[src/rtl/int_div_seq.sv]
// int_div_seq: parametrised multi-cycle radix-2 restoring integer divider
// with signed/unsigned mode, valid/ready handshakes and saturated flag results.
module int_div_seq #(
  parameter int WIDTH = 16
) (
  input  logic             clk,
  input  logic             rst,
  input  logic             in_valid,
  output logic             in_ready,
  input  logic             in_signed,
  input  logic [WIDTH-1:0] a,
  input  logic [WIDTH-1:0] b,
  output logic             out_valid,
  input  logic             out_ready,
  output logic [WIDTH-1:0] quot,
  output logic [WIDTH-1:0] rem,
  output logic             div_zero,
  output logic             ovf
);
  localparam int CW = $clog2(WIDTH);
  localparam logic [WIDTH-1:0] MIN = {1'b1, {(WIDTH-1){1'b0}}};
  localparam logic [WIDTH-1:0] MAX = ~MIN;
  typedef enum logic [1:0] {IDLE, CALC, FIX, DONE} state_t;
  state_t state, state_n;
  logic sgn, a_neg, b_neg, dz_int, ov_int;
  logic an_in, bn_in, accept, last, ge;
  logic [WIDTH-1:0] dq, b_mag, prem, q_fix, r_fix;
  logic [CW-1:0] cnt;
  logic [WIDTH:0] rem_sh;
  logic [WIDTH+1:0] diff;
  assign in_ready = (state == IDLE) && rst;
  assign out_valid = (state == DONE);
  assign accept = in_valid && in_ready;
  assign an_in = in_signed & a[WIDTH-1];
  assign bn_in = in_signed & b[WIDTH-1];
  assign last = (cnt == CW'(WIDTH-1));
  always_comb begin
    state_n = (state == IDLE && accept) ? CALC :
              (state == CALC && last) ? FIX :
              (state == FIX) ? DONE :
              (state == DONE && out_ready) ? IDLE : state;
  end
  always_ff @(posedge clk) begin
    if (!rst) state <= IDLE;
    else state <= state_n;
  end
  // dq starts as the dividend magnitude and fills with quotient bits from the right
  always_comb begin
    rem_sh = {prem, dq[WIDTH-1]};
    diff = {1'b0, rem_sh} - {2'b0, b_mag};
    ge = !diff[WIDTH+1];
    q_fix = dz_int ? (sgn ? (a_neg ? MIN : MAX) : '1) :
            ov_int ? MAX : ((a_neg ^ b_neg) ? -dq : dq);
    // with b == 0 every trial succeeds, so prem ends up equal to |a|
    r_fix = ov_int ? '0 : (a_neg ? -prem : prem);
  end
  always_ff @(posedge clk) begin
    if (!rst) begin
      quot <= '0;
      rem <= '0;
      div_zero <= 1'b0;
      ovf <= 1'b0;
    end else begin
      if (state == IDLE && accept) begin
        sgn <= in_signed;
        a_neg <= an_in;
        b_neg <= bn_in;
        dq <= an_in ? -a : a;
        b_mag <= bn_in ? -b : b;
        dz_int <= (b == '0);
        ov_int <= in_signed && (a == MIN) && (b == '1);
        prem <= '0;
        cnt <= '0;
      end
      if (state == CALC) begin
        prem <= ge ? diff[WIDTH-1:0] : rem_sh[WIDTH-1:0];
        dq <= {dq[WIDTH-2:0], ge};
        cnt <= cnt + 1'b1;
      end
      if (state == FIX) begin
        quot <= q_fix;
        rem <= r_fix;
        div_zero <= dz_int;
        ovf <= ov_int;
      end
    end
  end
endmodule

[config.mk]
export PLATFORM = ihp-sg13g2
export DESIGN_NAME = int_div_seq
export DESIGN_NICKNAME = d
export VERILOG_FILES = /design/src/rtl/int_div_seq.sv
export SDC_FILE = /design/constraint.sdc
export NUM_CORES = 1
export LEC_CHECK = 0
export ABC_AREA = 1
export BUFFER_PORTS_ARGS = -buffer_cell sg13g2_buf_2
export CORE_MARGIN = 18
export CORE_UTILIZATION = 50
export DETAILED_ROUTE_END_ITERATION = 12
export PLACE_DENSITY = 0.74
export REMOVE_ABC_BUFFERS = 1
export SYNTH_ARGS = -nofsm -noshare
export SYNTH_HDL_FRONTEND = slang
export SYNTH_SLANG_ARGS = --single-unit
[constraint.sdc]
create_clock -name clk -period 1.7 [get_ports clk]
set_input_delay 0 -clock clk [delete_from_list [all_inputs] [get_ports clk]]
set_output_delay 0 -clock clk [all_outputs]
set_load 0.02 [all_outputs]
[ihp-sg13g2_excerpts/config.mk]
# From ihp-sg13g2/config.mk (excerpt)
# The design's config.mk overrides what is set with ?=.
export DONT_USE_CELLS += \
sg13g2_lgcp_1 \
sg13g2_sighold \
sg13g2_slgcp_1 \
sg13g2_dfrbp_2
export CORE_MARGIN ?= 17.5
export PLACE_DENSITY ?= 0.65
export MIN_ROUTING_LAYER    ?= Metal2
export MAX_ROUTING_LAYER    ?= Metal5
[ihp-sg13g2_excerpts/tech.lef]
# From ihp-sg13g2/lef/sg13g2_tech.lef (excerpt)
LAYER Metal2
  TYPE ROUTING ;
  DIRECTION VERTICAL ;
  PITCH 0.48 ;
  WIDTH 0.20 ;
END Metal2
LAYER Metal3
  TYPE ROUTING ;
  DIRECTION HORIZONTAL ;
  PITCH 0.42 ;
  WIDTH 0.20 ;
END Metal3
LAYER Metal4
  TYPE ROUTING ;
  DIRECTION VERTICAL ;
  PITCH 0.48 ;
  WIDTH 0.20 ;
END Metal4
LAYER Metal5
  TYPE ROUTING ;
  DIRECTION HORIZONTAL ;
  PITCH 0.42 ;
  WIDTH 0.20 ;
END Metal5
# From ihp-sg13g2/lef/sg13g2_stdcell.lef (excerpt)
SITE CoreSite
  CLASS CORE ;
  SIZE 0.48 BY 3.78 ;
END CoreSite
[ihp-sg13g2_excerpts/setRC.tcl]
# From ihp-sg13g2/setRC.tcl (excerpt)
# Resistance in kohm and capacitance in pF, per um of wire. Final timing uses extracted values instead.
set_layer_rc -layer Metal2 -resistance 2.53519E-03 -capacitance 1.69121E-04
set_layer_rc -layer Metal3 -resistance 1.54329E-03 -capacitance 1.82832E-04
set_layer_rc -layer Metal4 -resistance 6.31424E-04 -capacitance 1.66454E-04
set_layer_rc -layer Metal5 -resistance 6.84051E-04 -capacitance 8.57431E-05
set_wire_rc -signal -resistance 2.07259E-03 -capacitance 1.73072E-04
set_wire_rc -clock -resistance 2.48603E-03 -capacitance 1.44812E-04
[ihp-sg13g2_excerpts/cells.lib]
/* Excerpt of the cell library that the flow read, with its values unchanged. Cells: for some kinds
   of gate, the type with the most total area after synthesis of run 1. Some cells of the worst
   setup path after layout of run 1 are included. Some of that path's arcs have their delay table,
   with only the index points near the path's slews and loads. Other cells, attributes and tables
   are omitted. */
/* ihp-sg13g2/lib/sg13g2_stdcell_typ_1p20V_25C.lib */
library (sg13g2_stdcell_typ_1p20V_25C) {
  delay_model : table_lookup;
  capacitive_load_unit (1,pf);
  leakage_power_unit : "1pW";
  time_unit : "1ns";
  voltage_unit : "1V";
  input_threshold_pct_fall : 50;
  input_threshold_pct_rise : 50;
  nom_temperature : 25;
  nom_voltage : 1.2;
  output_threshold_pct_fall : 50;
  output_threshold_pct_rise : 50;
  slew_lower_threshold_pct_fall : 20;
  slew_lower_threshold_pct_rise : 20;
  slew_upper_threshold_pct_fall : 80;
  slew_upper_threshold_pct_rise : 80;
  operating_conditions (sg13g2_stdcell_typ_1p20V_25C) {
    process : 1;
    temperature : 25;
    voltage : 1.2;
  }
  lu_table_template (TIMING_DELAY_7x7ds1) {
    variable_1 : input_net_transition;
    variable_2 : total_output_net_capacitance;
  }
  cell (sg13g2_a21oi_1) {
    area : 9.072;
    cell_leakage_power : 114.477;
    pin (Y) {
      direction : "output";
      function : "!((A1*A2)+B1)";
      max_capacitance : 0.3;
    }
    pin (A1) {
      direction : "input";
      capacitance : 0.00301392;
    }
    pin (A2) {
      direction : "input";
      capacitance : 0.00304949;
    }
    pin (B1) {
      direction : "input";
      capacitance : 0.00287829;
    }
  }
  cell (sg13g2_buf_8) {
    area : 23.5872;
    pin (X) {
      direction : "output";
      function : "A";
      max_capacitance : 2.4;
      timing () {
        related_pin : "A";
        timing_sense : positive_unate;
        timing_type : combinational;
        cell_rise (TIMING_DELAY_7x7ds1) {
          index_1 ("0.0186, 0.0966, 0.174");
          index_2 ("0.001, 0.1872, 0.312");
          values ( \
            "0.0558704, 0.128711, 0.172578", \
            "0.0936785, 0.167695, 0.211413", \
            "0.118276, 0.194256, 0.23788" \
          );
        }
      }
    }
    pin (A) {
      direction : "input";
      capacitance : 0.00856578;
    }
  }
  cell (sg13g2_dfrbpq_1) {
    area : 48.9888;
    cell_leakage_power : 510.516;
    pin (Q) {
      direction : "output";
      function : "IQ";
      max_capacitance : 0.3;
      timing () {
        related_pin : "CLK";
        timing_sense : non_unate;
        timing_type : rising_edge;
        cell_fall (TIMING_DELAY_7x7ds1) {
          index_1 ("0.0186, 0.0966");
          index_2 ("0.001, 0.0234, 0.039");
          values ( \
            "0.154285, 0.209118, 0.243731", \
            "0.191894, 0.246853, 0.281603" \
          );
        }
      }
    }
    pin (CLK) {
      direction : "input";
      capacitance : 0.00276968;
    }
    pin (D) {
      direction : "input";
      capacitance : 0.00141962;
    }
    pin (RESET_B) {
      direction : "input";
      capacitance : 0.00508666;
    }
    ff (IQ,IQN) {
      clear : "RESET_B'";
      clocked_on : "CLK";
      next_state : "D";
    }
  }
  cell (sg13g2_inv_2) {
    area : 7.2576;
    pin (Y) {
      direction : "output";
      function : "!(A)";
      max_capacitance : 0.6;
      timing () {
        related_pin : "A";
        timing_sense : negative_unate;
        timing_type : combinational;
        cell_rise (TIMING_DELAY_7x7ds1) {
          index_1 ("0.0186, 0.0966");
          index_2 ("0.001, 0.0468");
          values ( \
            "0.0178818, 0.0843021", \
            "0.0336635, 0.126716" \
          );
        }
      }
    }
    pin (A) {
      direction : "input";
      capacitance : 0.00567488;
    }
  }
  cell (sg13g2_nand2_1) {
    area : 7.2576;
    cell_leakage_power : 81.2456;
    pin (Y) {
      direction : "output";
      function : "!(A*B)";
      max_capacitance : 0.3;
    }
    pin (A) {
      direction : "input";
      capacitance : 0.00288593;
    }
    pin (B) {
      direction : "input";
      capacitance : 0.00297812;
    }
  }
  cell (sg13g2_nand2_2) {
    area : 10.8864;
    pin (Y) {
      direction : "output";
      function : "!(A*B)";
      max_capacitance : 0.6;
      timing () {
        related_pin : "A";
        timing_sense : negative_unate;
        timing_type : combinational;
        cell_rise (TIMING_DELAY_7x7ds1) {
          index_1 ("0.0186, 0.0966, 0.174, 0.3294");
          index_2 ("0.001, 0.0468, 0.078, 0.1296");
          values ( \
            "0.0204448, 0.0866931, 0.130066, 0.201709", \
            "0.0389719, 0.129352, 0.17423, 0.246253", \
            "0.0479238, 0.162963, 0.213153, 0.287989", \
            "0.0586559, 0.215349, 0.278572, 0.365618" \
          );
        }
      }
    }
    pin (A) {
      direction : "input";
      capacitance : 0.00559162;
    }
    pin (B) {
      direction : "input";
      capacitance : 0.00571313;
    }
  }
  cell (sg13g2_nor2_2) {
    area : 10.8864;
    pin (Y) {
      direction : "output";
      function : "!(A+B)";
      max_capacitance : 0.3;
      timing () {
        related_pin : "A";
        timing_sense : negative_unate;
        timing_type : combinational;
        cell_fall (TIMING_DELAY_7x7ds1) {
          index_1 ("0.0186, 0.0966");
          index_2 ("0.001, 0.0234");
          values ( \
            "0.0236448, 0.0508169", \
            "0.0488899, 0.091966" \
          );
        }
      }
    }
    pin (A) {
      direction : "input";
      capacitance : 0.00580332;
    }
    pin (B) {
      direction : "input";
      capacitance : 0.00560432;
    }
  }
  cell (sg13g2_o21ai_1) {
    area : 9.072;
    cell_leakage_power : 126.64;
    pin (Y) {
      direction : "output";
      function : "!((A1+A2)*B1)";
      max_capacitance : 0.3;
      timing () {
        related_pin : "A2";
        timing_sense : negative_unate;
        timing_type : combinational;
        cell_rise (TIMING_DELAY_7x7ds1) {
          index_1 ("0.0186, 0.0966, 0.174");
          index_2 ("0.001, 0.0234");
          values ( \
            "0.0584838, 0.216364", \
            "0.0878974, 0.251992", \
            "0.108542, 0.286795" \
          );
        }
      }
    }
    pin (A1) {
      direction : "input";
      capacitance : 0.00337155;
    }
    pin (A2) {
      direction : "input";
      capacitance : 0.0033406;
    }
    pin (B1) {
      direction : "input";
      capacitance : 0.00320963;
    }
  }
}
; Word level (Yosys, flattened, before mapping)
; Index checks and enable logic that the tools add are counted.
[word_totals]
wordCells = 67
output_inout_bits = 36
regBits = 93
inputBits = 37
[classes]
reduce_logical = 16
eq_ne = 6
bitwise = 4
muxes = 20
n_addsub = 6
[op_table]
columns = operator, count
row1 = 16-bit two-way mux, 14
row2 = 16-bit negator, 4
row3 = "16-bit equality test, second input constant", 2
row4 = 17-bit by 16-bit subtractor with 18-bit output, 1
row5 = 16-bit zero test, 1
row6 = 4-bit two-way mux, 2
row7 = 1-bit logical AND, 7
row8 = 2-bit two-way mux, 3
row9 = "4-bit by 1-bit adder with 4-bit output, second input constant", 1
row10 = "2-bit equality test, second input constant", 2
row11 = "4-bit equality test, second input constant", 1
row12 = 2-bit AND reduction, 2
row13 = 4-bit nonzero test, 1
row14 = 3-bit nonzero test, 1
row15 = 1-bit bitwise AND, 2
row16 = "2-bit by 1-bit equality test with 1-bit output, second input constant", 1
row17 = 2-bit zero test, 1
row18 = 2-bit nonzero test, 1
row19 = 2-bit OR reduction, 1
row20 = 1-bit zero test, 1
row21 = 1-bit two-way mux, 1
row22 = 1-bit inverter, 1
row23 = 1-bit XOR, 1

; Longest topological paths before layout
; Gate-level depths: netlist of run 1.
[depth]
depth_word = 6
ltp_mapped = 25

; Least setup slack after synthesis of run 1
; No wires, ideal clock.
[synth_timing]
path_type = reg2reg
start = register prem[0]
end = register prem[14]
t_required_ps = 1581
setup_time_ps = 119
stages_incl_launch_ff = 25
setup_slack_ps = -88
arrival_time_ps = 1669
synth_period_minus_slack_ps = 1788
path_buffers = 3
path_cell_list = dfrbpq_1 > buf_8 > nor2_1 > o21ai_1 > nand2_2 > nand2_2 > nand2_2 > nand3_1 > nand3_1 > nand2_1 > nand3_1 > nand2_2 > nand2_2 > nand2_2 > nand2_1 > nand2_2 > nand3_1 > nand2_2 > nand3_1 > nand2_2 > buf_8 > buf_8 > nand3_1 > nand2_1 > nand2_1
[synth_between]
elab_chain_cells = 3
[synth_rtl]
columns = element, line_no
row1 = "start, declared", 27  ; logic [WIDTH-1:0] dq, b_mag, prem, q_fix, r_fix;
row2 = "start signal, assigned", 76  ; prem <= ge ? diff[WIDTH-1:0] : rem_sh[WIDTH-1:0];
row3 = 17-bit by 16-bit subtractor with 18-bit output, 50  ; diff = {1'b0, rem_sh} - {2'b0, b_mag};
row4 = 16-bit two-way mux, 76
row5 = 16-bit two-way mux, 75  ; if (state == CALC) begin
; Every way passes these cells.
; A chain may end at the register's enable or synchronous reset.

; Worst setup path in the final report of run 1
[layout_timing]
start = register b_mag[1]
end = register prem[0]
[layout_between]
elab_chain_cells = 3
[layout_rtl]
columns = element, line_no
row1 = "start, declared", 27
row2 = "start signal, assigned", 69  ; b_mag <= bn_in ? -b : b;
row3 = 17-bit by 16-bit subtractor with 18-bit output, 50
row4 = 16-bit two-way mux, 76
row5 = 16-bit two-way mux, 75
; Every way passes these cells.

; Cells and area after synthesis of run 1, for the excerpt's cell types
[synth_cells_by_type]
columns = cell_type, count, area_um2
row1 = dfrbpq_1, 93, 4556.0
row2 = nand2_1, 146, 1059.6
row3 = o21ai_1, 102, 925.3
row4 = a21oi_1, 99, 898.1
row5 = nor2_2, 12, 130.6
row6 = nand2_2, 11, 119.8
row7 = buf_8, 4, 94.3
row8 = inv_2, 10, 72.6
row9 = types not in the excerpt (24), 332, 2877.4
row10 = total, 809, 10733.8

; Slew, load and delay along the final worst setup path of run 1
; With extracted wires. A load is pins plus wire; the timer also models wire resistance, so a delay can differ from the table's value at that load.
[layout_launch]
path_type = reg2reg
launch_clock_arrival_ns = 0.2924
[layout_arcs]
columns = cell_type, pins, edge_in_out, wire_delay_in_ns, input_transition_ns, fanout, output_load_pF, cell_delay_ns
row1 = dfrbpq_1, CLK->Q, rise->fall, 0.0000, 0.0291, 1, 0.0061, 0.1718
row2 = inv_2, A->Y, fall->rise, 0.0000, 0.0281, 3, 0.0192, 0.0474
row3 = nor2_2, A->Y, rise->fall, 0.0002, 0.0463, 2, 0.0144, 0.0521
row4 = o21ai_1, A2->Y, fall->rise, 0.0003, 0.0370, 2, 0.0116, 0.1411
row5 = nand2_2, A->Y, rise->fall, 0.0002, 0.1457, 1, 0.0061, 0.0714
row6 = nand2_2, A->Y, fall->rise, 0.0000, 0.0512, 2, 0.0125, 0.0472
row7 = nand2_2, A->Y, rise->fall, 0.0002, 0.0445, 2, 0.0084, 0.0520
row8 = nand3_1, A->Y, fall->rise, 0.0001, 0.0468, 2, 0.0092, 0.0602
row9 = nand3_1, A->Y, rise->fall, 0.0001, 0.0673, 2, 0.0060, 0.0916
row10 = nand2_1, A->Y, fall->rise, 0.0000, 0.0777, 2, 0.0069, 0.0598
row11 = nand3_1, A->Y, rise->fall, 0.0001, 0.0474, 1, 0.0073, 0.0928
row12 = nand2_2, A->Y, fall->rise, 0.0001, 0.0858, 2, 0.0107, 0.0548
row13 = [2 not listed], --, --, --, --, --, --, --
row14 = nand2_2, A->Y, rise->fall, 0.0001, 0.0409, 1, 0.0073, 0.0483
row15 = nand2_2, A->Y, fall->rise, 0.0001, 0.0467, 2, 0.0068, 0.0366
row16 = nand3_1, A->Y, rise->fall, 0.0000, 0.0382, 2, 0.0117, 0.1166
row17 = nand2_2, A->Y, fall->rise, 0.0001, 0.1211, 2, 0.0065, 0.0536
row18 = nand3_1, A->Y, rise->fall, 0.0000, 0.0419, 2, 0.0101, 0.1084
row19 = nand2_2, A->Y, fall->rise, 0.0001, 0.1080, 6, 0.0515, 0.1407
row20 = buf_8, A->X, rise->rise, 0.0010, 0.1206, 3, 0.0161, 0.1073
row21 = nand2_2, A->Y, rise->fall, 0.0003, 0.0263, 1, 0.0075, 0.0444
row22 = nand2_2, A->Y, fall->rise, 0.0001, 0.0424, 1, 0.0070, 0.0357
row23 = nand2_2, B->Y, rise->fall, 0.0001, 0.0421, 1, 0.0121, 0.0657
row24 = nand2_2, A->Y, fall->rise, 0.0002, 0.0521, 1, 0.0118, 0.0465
row25 = nand2_2, A->Y, rise->fall, 0.0002, 0.0610, 1, 0.0059, 0.0510
[layout_path_end]
arrival_time_ns = 2.1851
t_required_ns = 1.8773
setup_slack_ns = -0.3078

==> out/qor.yml, run 1 <==
outcome: "complete, but fails checks"
violations: "max-fanout violations, negative setup slack"
antenna_found_initial: 0
fin_crit_ns: 2.008
diodes: 0
r2r_slack_ns: -0.31
r2r_start: "b_mag[1]"
area_growth_pct: 36.11
drv_fanout: 1
timing.fmax_mhz: 498.1
dpl_cell_area_sq_um: 12520
whs_endpoint: "ov_int"
drt_first_pass_iters: 4
synth-seq-cells: 93
final_cell_area_sq_um: 14610
yosysTopAreaCellShare_pct: 42.45
worstMarginPinSlew_ns: 0.4136
p_leak_nw: 489.8
core_region_area_sq_um: 20960
ys_types: 32
die_y_microns: 182.5
routabilityCongestion: 0.5217
wl_microns: 24450
hp-start: "b[2]"
htreeDepth: 4
finish.utilization_pct: 69.70
cp.arrival_ns: 2.19
drt_iter0_drc: 348
drv_cap: 0
ys_warn_count: 1
drc: 0
grtUsageTotal_pct: 9.649
power.density_nw_per_um2: 531.3
num_rows: 38
nNetsFinal: 1220
ant_nets: 0
r2r_cells: 25
layout_worst_path_cycle_share_pct: 118.1
clk_latency_ns: 0.30
grt_max_degree: 17
cts_buffer_depth: 2
tap_cells: 0
first_global_vias: 6186
relSlewSlack_pct: 83.51
wire_per_inst_microns: 20.65
synth_area_leaders: "dfrbpq_1 42%, nand2_1 9.9%, o21ai_1 8.6%, a21oi_1 8.4%, nand3_1 5.0%"
hp-class: "in -> reg"
cp-end-kind: "register"
hpwl_microns: 16930
io_pins: 73
path_max_fanout: 6
synth_area_sq_um: 10730
setup_viol: 25
num_vias: 6401
initial_core_util_pct: 51.21
whs_ns: 0.005987
hold_violations: 0
yosysSeqAreaShare_pct: 42.45
hold_depth: 5
via_per_inst: 5.406
clk_pin_slew_ns: 0.03
ir_worst_vdd_uv: 17910
most-common-layout-cells: "187 x buf_1, 128 x nand2_1, 102 x o21ai_1"
grt_overflow_total: 0
rr_endpoint: "prem[0]"
cts_tree: "built"
crit_required_ns: 1.88
critPathKind: "reg -> reg"
clock_sinks: 93
portBuffers: 72
drive_gt1_share_pct: 14.78
fin_ws_ns: -0.3078
cts-root-buf: "buf_8"
postSynthCellCount: 809
layout_commonest_cell: "buf_1"
synth_top_area_cell: "dfrbpq_1"
avgSynthCellArea_sq_um: 13.27
die_area_sq_um: 33310
die_x_microns: 182.5
numCtsBuffers: 17
drv_slew: 0
grt_setup_unrepaired: "yes"
synth_flop_cell: "dfrbpq_1"
start_kind: "register"
grt_pass1_wl_microns: 37480
fin_worst_skew_ns: 0.005014
worst max-delay path by stage:
stage	startpoint	to	slack (ns)	cells after the start
after floorplan	prem[0]	prem[12]	-0.18	22
after global placement	b_mag[1]	prem[1]	-0.11	23
after detailed placement	prem[0]	prem[2]	-0.23	22
after CTS	b_mag[1]	prem[2]	-0.17	23
after global routing	b_mag[1]	b_mag[1]	-0.46	23
final	b_mag[1]	prem[0]	-0.31	25
state kept, by name, indices dropped and copies added, names as in the netlist, 2 cells and up:
name and cells:
b_mag 16, dq 16, prem 16, quot 16, rem 16, cnt 4
state 2
synth_stat cells (2+ instances only):
cell,number
nor2_1,59
o21ai_1,102
xor2_1,10
nand4_1,7
a22oi_1,6
dfrbpq_1,93
nand3_1,59
inv_1,78
buf_8,4
a21oi_1,99
inv_2,10
nor3_1,8
nor4_1,2
nand2_2,11
xnor2_1,24
nor2_2,12
and2_1,2
buf_1,31
buf_2,5
nand2_1,146
nand3b_1,10
nor2b_1,4
nand2b_1,18
critical path: stages, from the launching register on:
cell	delay (ns)
dfrbpq_1	0.17
inv_2	0.05
nor2_2	0.05
o21ai_1	0.14
nand2_2	0.07
nand2_2	0.05
nand2_2	0.05
nand3_1	0.06
nand3_1	0.09
nand2_1	0.06
nand3_1	0.09
nand2_2	0.05
nand2_2	0.05
nand2_2	0.04
nand2_2	0.05
nand2_2	0.04
nand3_1	0.12
nand2_2	0.05
nand3_1	0.11
nand2_2	0.14
buf_8	0.11
nand2_2	0.04
nand2_2	0.04
nand2_2	0.07
nand2_2	0.05
nand2_2	0.05
power breakdown:
part / internal (mW) / switching [mW]
clock network: 1.41 / 0.674
registers: 3.33 / 0.178
logic: 0.972 / 1.20
total: 5.71 / 2.05
final cells by class:
class	instances	area (sq um)
clock buffer	17	749.3
clock inverter	3	16.33
fill	1031	6350
inverter	88	511.7
multi-input combinational	585	5374
sequential	93	4561
tie	93	675.0
timing repair buffer	305	2722
metrics by stage:
step           power, mW  setup slack [ns]  setup TNS (ns)  instances
2_1_floorplan      4.529           -0.1763          -2.458        859
5_1_grt            8.114           -0.4555          -8.660       1184
6_report           7.762           -0.3078          -5.134       1184
3_5_place_dp       5.122           -0.2280          -3.351       1050
3_3_place_gp       5.074           -0.1066          -1.515       1050
4_1_cts            7.424           -0.1697          -2.655       1168
repair_timing:
item                                    4_1_cts  5_1_grt
pin swaps                                    10       32
gates resized for setup                      14       40
hold buffers                                 28        1
gates cloned                                  0        0
endpoints found under the setup margin       19       34
setup buffers                                70       33
endpoints found under the hold margin        26        1
layer usage:
layer	GRT usage, %	wire [microns]	up-vias
Metal2	23.88	12160	2782
Metal3	15.49	10890	236
Metal1	-	-	3383
Metal4	0.2026	1398	0
Metal5	0	0	-
logic make-up after synthesis:
family                 Yosys count  share of synthesized area (%)
buffers and inverters          130                          8.587
flip-flops                      93                          42.45
AO/OA/AOI/OAI                  210                          17.98
AND/OR/NAND/NOR                341                          26.32
XOR/XNOR                        34                          4.598
other                            1                        0.06761
Power figures use the tool's default switching activity.
==> run 2, diff against run 1 <==
--- a/config.mk
+++ b/config.mk
@@ -10,6 +10,7 @@
 export CORE_MARGIN = 18
 export CORE_UTILIZATION = 50
 export DETAILED_ROUTE_END_ITERATION = 12
+export MAX_ROUTING_LAYER = Metal4
 export PLACE_DENSITY = 0.74
 export REMOVE_ABC_BUFFERS = 1
 export SYNTH_ARGS = -nofsm -noshare
==> out/qor.yml, run 2 (same netlist as run 1, synthesis figures left out) <==
routabilityCongestion: 0.6488  # +24%
drive_gt1_share_pct: 14.70  # -0.084 points
drv_fanout: 1  # unchanged
setup_viol: 24  # -4.0%
die_area_sq_um: 33310  # unchanged
num_vias: 6343  # -0.91%
violations: "max-fanout violations, negative setup slack"
rr_endpoint: "prem[0]"
path_max_fanout: 6  # unchanged
grt_pass1_wl_microns: 37500  # about the same
layout_commonest_cell: "buf_1"
drc: 0  # unchanged
cp.arrival_ns: 2.17  # -0.02 ns
htreeDepth: 4  # unchanged
drt_iter0_drc: 385  # +11%
antenna_found_initial: 0  # unchanged
worstMarginPinSlew_ns: 0.4300  # +0.01645 ns
clock_sinks: 93  # unchanged
cts_tree: "built"
tap_cells: 0  # unchanged
initial_core_util_pct: 51.21  # unchanged
timing.fmax_mhz: 500.9  # +0.57%
num_rows: 38  # unchanged
core_region_area_sq_um: 20960  # unchanged
grt_overflow_total: 0  # unchanged
p_leak_nw: 490.3  # about the same
dpl_cell_area_sq_um: 12520  # unchanged
ir_worst_vdd_uv: 10530  # -41%
start_kind: "register"
first_global_vias: 6220  # +0.55%
portBuffers: 72  # unchanged
diodes: 0  # unchanged
finalSetupTns_ns: -4.941  # +0.1930 ns
cts-root-buf: "buf_8"
wire_per_inst_microns: 20.54  # -0.53%
critPathSlowestCell: "dfrbpq_1"
die_y_microns: 182.5  # unchanged
clk_latency_ns: 0.30  # about the same
finalPower_mw: 7.758  # about the same
drv_cap: 0  # unchanged
grt_setup_unrepaired: "yes"
hold_depth: 5  # unchanged
fin_worst_skew_ns: 0.004623  # -0.0003908 ns
relSlewSlack_pct: 82.85  # -0.66 points
dp_slack_ns: -0.2280  # unchanged
cts_buffer_depth: 2  # unchanged
crit_required_ns: 1.87  # about the same
nNetsFinal: 1220  # unchanged
final_cell_area_sq_um: 14600  # about the same
hpwl_microns: 16930  # unchanged
r2r_start: "b_mag[1]"
die_x_microns: 182.5  # unchanged
whs_ns: 0.008471  # +0.002484 ns
ant_nets: 0  # unchanged
max_stage_delay_ns: 0.17  # about the same
wl_microns: 24320  # -0.53%
power.density_nw_per_um2: 531.4  # about the same
grtUsageTotal_pct: 13.35  # +3.7 points
place_inst: 1050  # unchanged
critPathKind: "reg -> reg"
layout_worst_path_cycle_share_pct: 117.4  # -0.67 points
whs_endpoint: "ov_int"
outcome: "complete, but fails checks"
fin_crit_ns: 1.996  # -0.01136 ns
hp-class: "in -> reg"
drv_slew: 0  # unchanged
grt_max_degree: 17  # unchanged
via_per_inst: 5.357  # -0.91%
finish.utilization_pct: 69.66  # about the same
clk_pin_slew_ns: 0.03  # about the same
drt_first_pass_iters: 4  # unchanged
hp-start: "b[0]"
numCtsBuffers: 17  # unchanged
instances_no_fill: 1184  # unchanged
r2r_cells: 25  # unchanged
crit_top_cell: "nand2_2"
r2r_slack_ns: -0.30  # about the same
fin_ws_ns: -0.2964  # +0.01136 ns
io_pins: 73  # unchanged
cp-end-kind: "register"
area_growth_pct: 36.02  # about the same
hold_violations: 0  # unchanged
most-common-layout-cells: "189 x buf_1, 128 x nand2_1, 102 x o21ai_1"
## run 2: changes by cell type in the layout (fill, tap and decap cells not counted), sizes merged
| cell | delta |
|---|---|
| dlygate4sd3 | -1 |
| buf | +1 |
## run 2: worst max-delay path by stage
stage | startpoint | to | slack (ns) | cells after the start
detailed placement | prem[0] | prem[2] | -0.23 | 22
CTS | b_mag[1] | prem[2] | -0.17 | 23
global placement | b_mag[1] | prem[1] | -0.11 | 23
finish | b_mag[1] | prem[0] | -0.30 | 25
floorplan | prem[0] | prem[12] | -0.18 | 22
global route | b_mag[1] | prem[0] | -0.45 | 24
## run 2: cell type report
cell class	count	area, sq um
Clock buffer	17	749.3
Inverter	88	511.7
Fill cell	1033	6359
Tie cell	93	675.0
Sequential cell	93	4561
Timing Repair Buffer	305	2711
Multi-Input combinational cell	585	5376
Clock inverter	3	16.33
## run 2: report_power, final
| part | switching (mW) | internal [mW] |
|---|---|---|
| clock network | 0.679 | 1.41 |
| logic | 1.19 | 0.971 |
| registers | 0.179 | 3.33 |
| total | 2.05 | 5.71 |
## run 2: repair_timing
action | CTS | global route
hold buffers | 28 | 0
resized for setup | 14 | 39
endpoints found under the setup margin | 19 | 34
pin swaps | 10 | 32
setup buffers | 70 | 34
hold endpoints to repair | 26 | 0
## run 2: routing by layer
metal,vias up,share of wire (%),wire (microns),global-route usage (%)
Metal5,-,0,0,-
Metal4,0,4.6,1114,0.1080
Metal3,192,45,10870,15.52
Metal2,2766,51,12340,23.77
Metal1,3385,-,-,-
## run 2: worst max-delay path, delay by kind of cell, from the launching register on
| family | cells | cell delay [ns] |
|---|---|---|
| buffers and inverters | 2 | 0.16 |
| and+or+nand+nor | 22 | 1.39 |
| AOI/OAI and AO/OA | 1 | 0.14 |
| DFF | 1 | 0.17 |
==> run 3, diff against run 2 <==
--- a/config.mk
+++ b/config.mk
@@ -8,10 +8,10 @@
 export ABC_AREA = 1
 export BUFFER_PORTS_ARGS = -buffer_cell sg13g2_buf_2
 export CORE_MARGIN = 18
-export CORE_UTILIZATION = 50
+export CORE_UTILIZATION = 45
 export DETAILED_ROUTE_END_ITERATION = 12
 export MAX_ROUTING_LAYER = Metal4
-export PLACE_DENSITY = 0.74
+export PLACE_DENSITY = 0.67
 export REMOVE_ABC_BUFFERS = 1
 export SYNTH_ARGS = -nofsm -noshare
 export SYNTH_HDL_FRONTEND = slang
==> out/qor.yml, run 3 (same netlist as run 1, synthesis figures left out) <==
instances_no_fill: 1203  # +1.6%
drv_cap: 0  # unchanged
crit_buf_inv: 2  # unchanged
area_growth_pct: 37.76
grt_setup_unrepaired: "yes"
die_area_sq_um: 36270  # +8.9%
cts_tree: "built"
place_inst: 1066  # +1.5%
crit_required_ns: 1.88  # about the same
timing.fmax_mhz: 499.4  # -0.31%
grtUsageTotal_pct: 12.06  # -1.3 points
clk_latency_ns: 0.30  # about the same
final_cell_area_sq_um: 14790  # +1.3%
drv_fanout: 1  # unchanged
drc: 0  # unchanged
die_y_microns: 190.4  # +4.3%
whs_endpoint: "b_mag[0]"
start_kind: "register"
p_leak_nw: 617.6  # +26%
grt_overflow_total: 0  # unchanged
tap_cells: 0  # unchanged
layout_commonest_cell: "buf_1"
drt_iter0_drc: 275  # -29%
crit_top_cell: "nand2_2"
hold_violations: 0  # unchanged
path_max_fanout: 7  # +1
fin_crit_ns: 2.003  # +0.006165 ns
r2r_slack_ns: -0.30  # about the same
cts_buffer_depth: 2  # unchanged
r2r_start: "b_mag[1]"
fin_ws_ns: -0.3026  # -0.006165 ns
antenna_found_initial: 0  # unchanged
drive_gt1_share_pct: 14.38  # -0.32 points
relSlewSlack_pct: 88.26  # +5.4 points
io_pins: 73  # unchanged
dpl_cell_area_sq_um: 12640  # +0.94%
cp-end-kind: "register"
hpwl_microns: 17350  # +2.5%
die_x_microns: 190.4  # +4.3%
violations: "max-fanout violations, negative setup slack"
power.density_nw_per_um2: 529.5  # -0.35%
hp-class: "in -> reg"
ant_nets: 0  # unchanged
layout_worst_path_cycle_share_pct: 117.8  # +0.36 points
cp_top_family: "simple AND/OR/NAND/NOR gates"
ir_worst_vdd_uv: 16960  # +61%
numCtsBuffers: 17  # unchanged
portBuffers: 72  # unchanged
rr_endpoint: "prem[0]"
cp.arrival_ns: 2.18  # about the same
max_stage_delay_ns: 0.17  # about the same
drt_first_pass_iters: 5  # +1
grt_max_degree: 17  # unchanged
crit_path_cell_trace: "inv_2 > nor2_2 > o21ai_1 > nand2_2 > nand2_2 > nand2_2 > nand3_1 > nand3_1 > nand2_2 > nand3_1 > nand2_2 > nand2_2 > nand2_2 > nand2_2 > nand2_2 > nand3_1 > nand2_2 > nand3_1 > nand2_2 > buf_8 > nand3_1 > nand2_2 > nand2_2 > nand2_2"
initial_core_util_pct: 46.07  # -5.1 points
core_region_area_sq_um: 23300  # +11%
finalPower_mw: 7.830  # +0.93%
cts-root-buf: "buf_8"
most-common-layout-cells: "209 x buf_1, 133 x nand2_1, 102 x o21ai_1"
routabilityCongestion: 0.6150  # -5.2%
critPathKind: "reg -> reg"
nNetsFinal: 1239  # +1.6%
setup_viol: 23  # -4.2%
grt_pass1_wl_microns: 36910  # -1.6%
outcome: "complete, but fails checks"
htreeDepth: 4  # unchanged
drv_slew: 0  # unchanged
hold_depth: 4  # -1
num_rows: 40  # +5.3%
clock_sinks: 93  # unchanged
critPathSlowestCell: "dfrbpq_1"
wire_per_inst_microns: 19.46  # -5.3%
wl_microns: 23410  # -3.8%
worstMarginPinSlew_ns: 0.2943  # -0.1357 ns
first_global_vias: 6348  # +2.1%
diodes: 0  # unchanged
clk_pin_slew_ns: 0.03  # about the same
r2r_cells: 24  # -4.0%
fin_worst_skew_ns: 0.004958  # +0.0003354 ns
via_per_inst: 5.159  # -3.7%
hp-start: "b[0]"
num_vias: 6206  # -2.2%
run 3: worst min-delay path: stages:
cell and delay, ns:
buf_2 0.07, inv_1 0.04, buf_1 0.09, o21ai_1 0.07
run 3: layout make-up:
type / count / area [sq um]
Multi-Input combinational cell: 585 / 5400
Clock buffer: 17 / 749.3
Sequential cell: 93 / 4561
Inverter: 88 / 506.2
Tie cell: 93 / 675.0
Clock inverter: 3 / 16.33
Timing Repair Buffer: 324 / 2879
Fill cell: 1244 / 8510
run 3: timing repair:
| action | 4_1_cts | 5_1_grt |
|---|---|---|
| endpoints found under the setup margin | 18 | 38 |
| endpoints found under the hold margin | 29 | 2 |
| gates resized for setup | 18 | 33 |
| hold buffers | 31 | 1 |
| pin swaps | 17 | 33 |
| setup buffers | 73 | 34 |
run 3: stage by stage:
stage                     setup WS, ns  utilization (%)  setup TNS, ns  hold slack (ns)
after floorplan                -0.1763                -         -2.458          0.09891
after global placement         -0.1594            54.24         -2.304           0.1945
after detailed placement       -0.2369            54.24         -3.333           0.1945
after CTS                      -0.1912            62.18         -3.094         0.001205
after global routing           -0.4653            63.47         -9.644          0.01609
final                          -0.3026            63.47         -5.241         0.002901
run 3: how the worst max path moves through the flow:
stage / from / slack [ns] / to / cells past startpoint
2_1_floorplan: prem[0] / -0.18 / prem[12] / 22
3_3_place_gp: prem[0] / -0.16 / prem[13] / 23
3_5_place_dp: b_mag[1] / -0.24 / prem[10] / 24
4_1_cts: b_mag[1] / -0.19 / prem[0] / 25
5_1_grt: b_mag[1] / -0.47 / prem[0] / 24
6_report: b_mag[1] / -0.30 / prem[0] / 24
run 3: power breakdown:
part / switching, mW / total, mW / internal (mW)
registers: 0.175 / 3.50 / 3.33
clock network: 0.664 / 2.08 / 1.41
logic: 1.20 / 2.25 / 1.05
total: 2.04 / 7.83 / 5.79
run 3: per-layer routing:
layer	wire length (microns)	up-vias	global-route usage [%]
Metal5	0	-	-
Metal4	640	0	0
Metal3	11040	106	15.09
Metal2	11730	2681	20.20
Metal1	-	3419	-
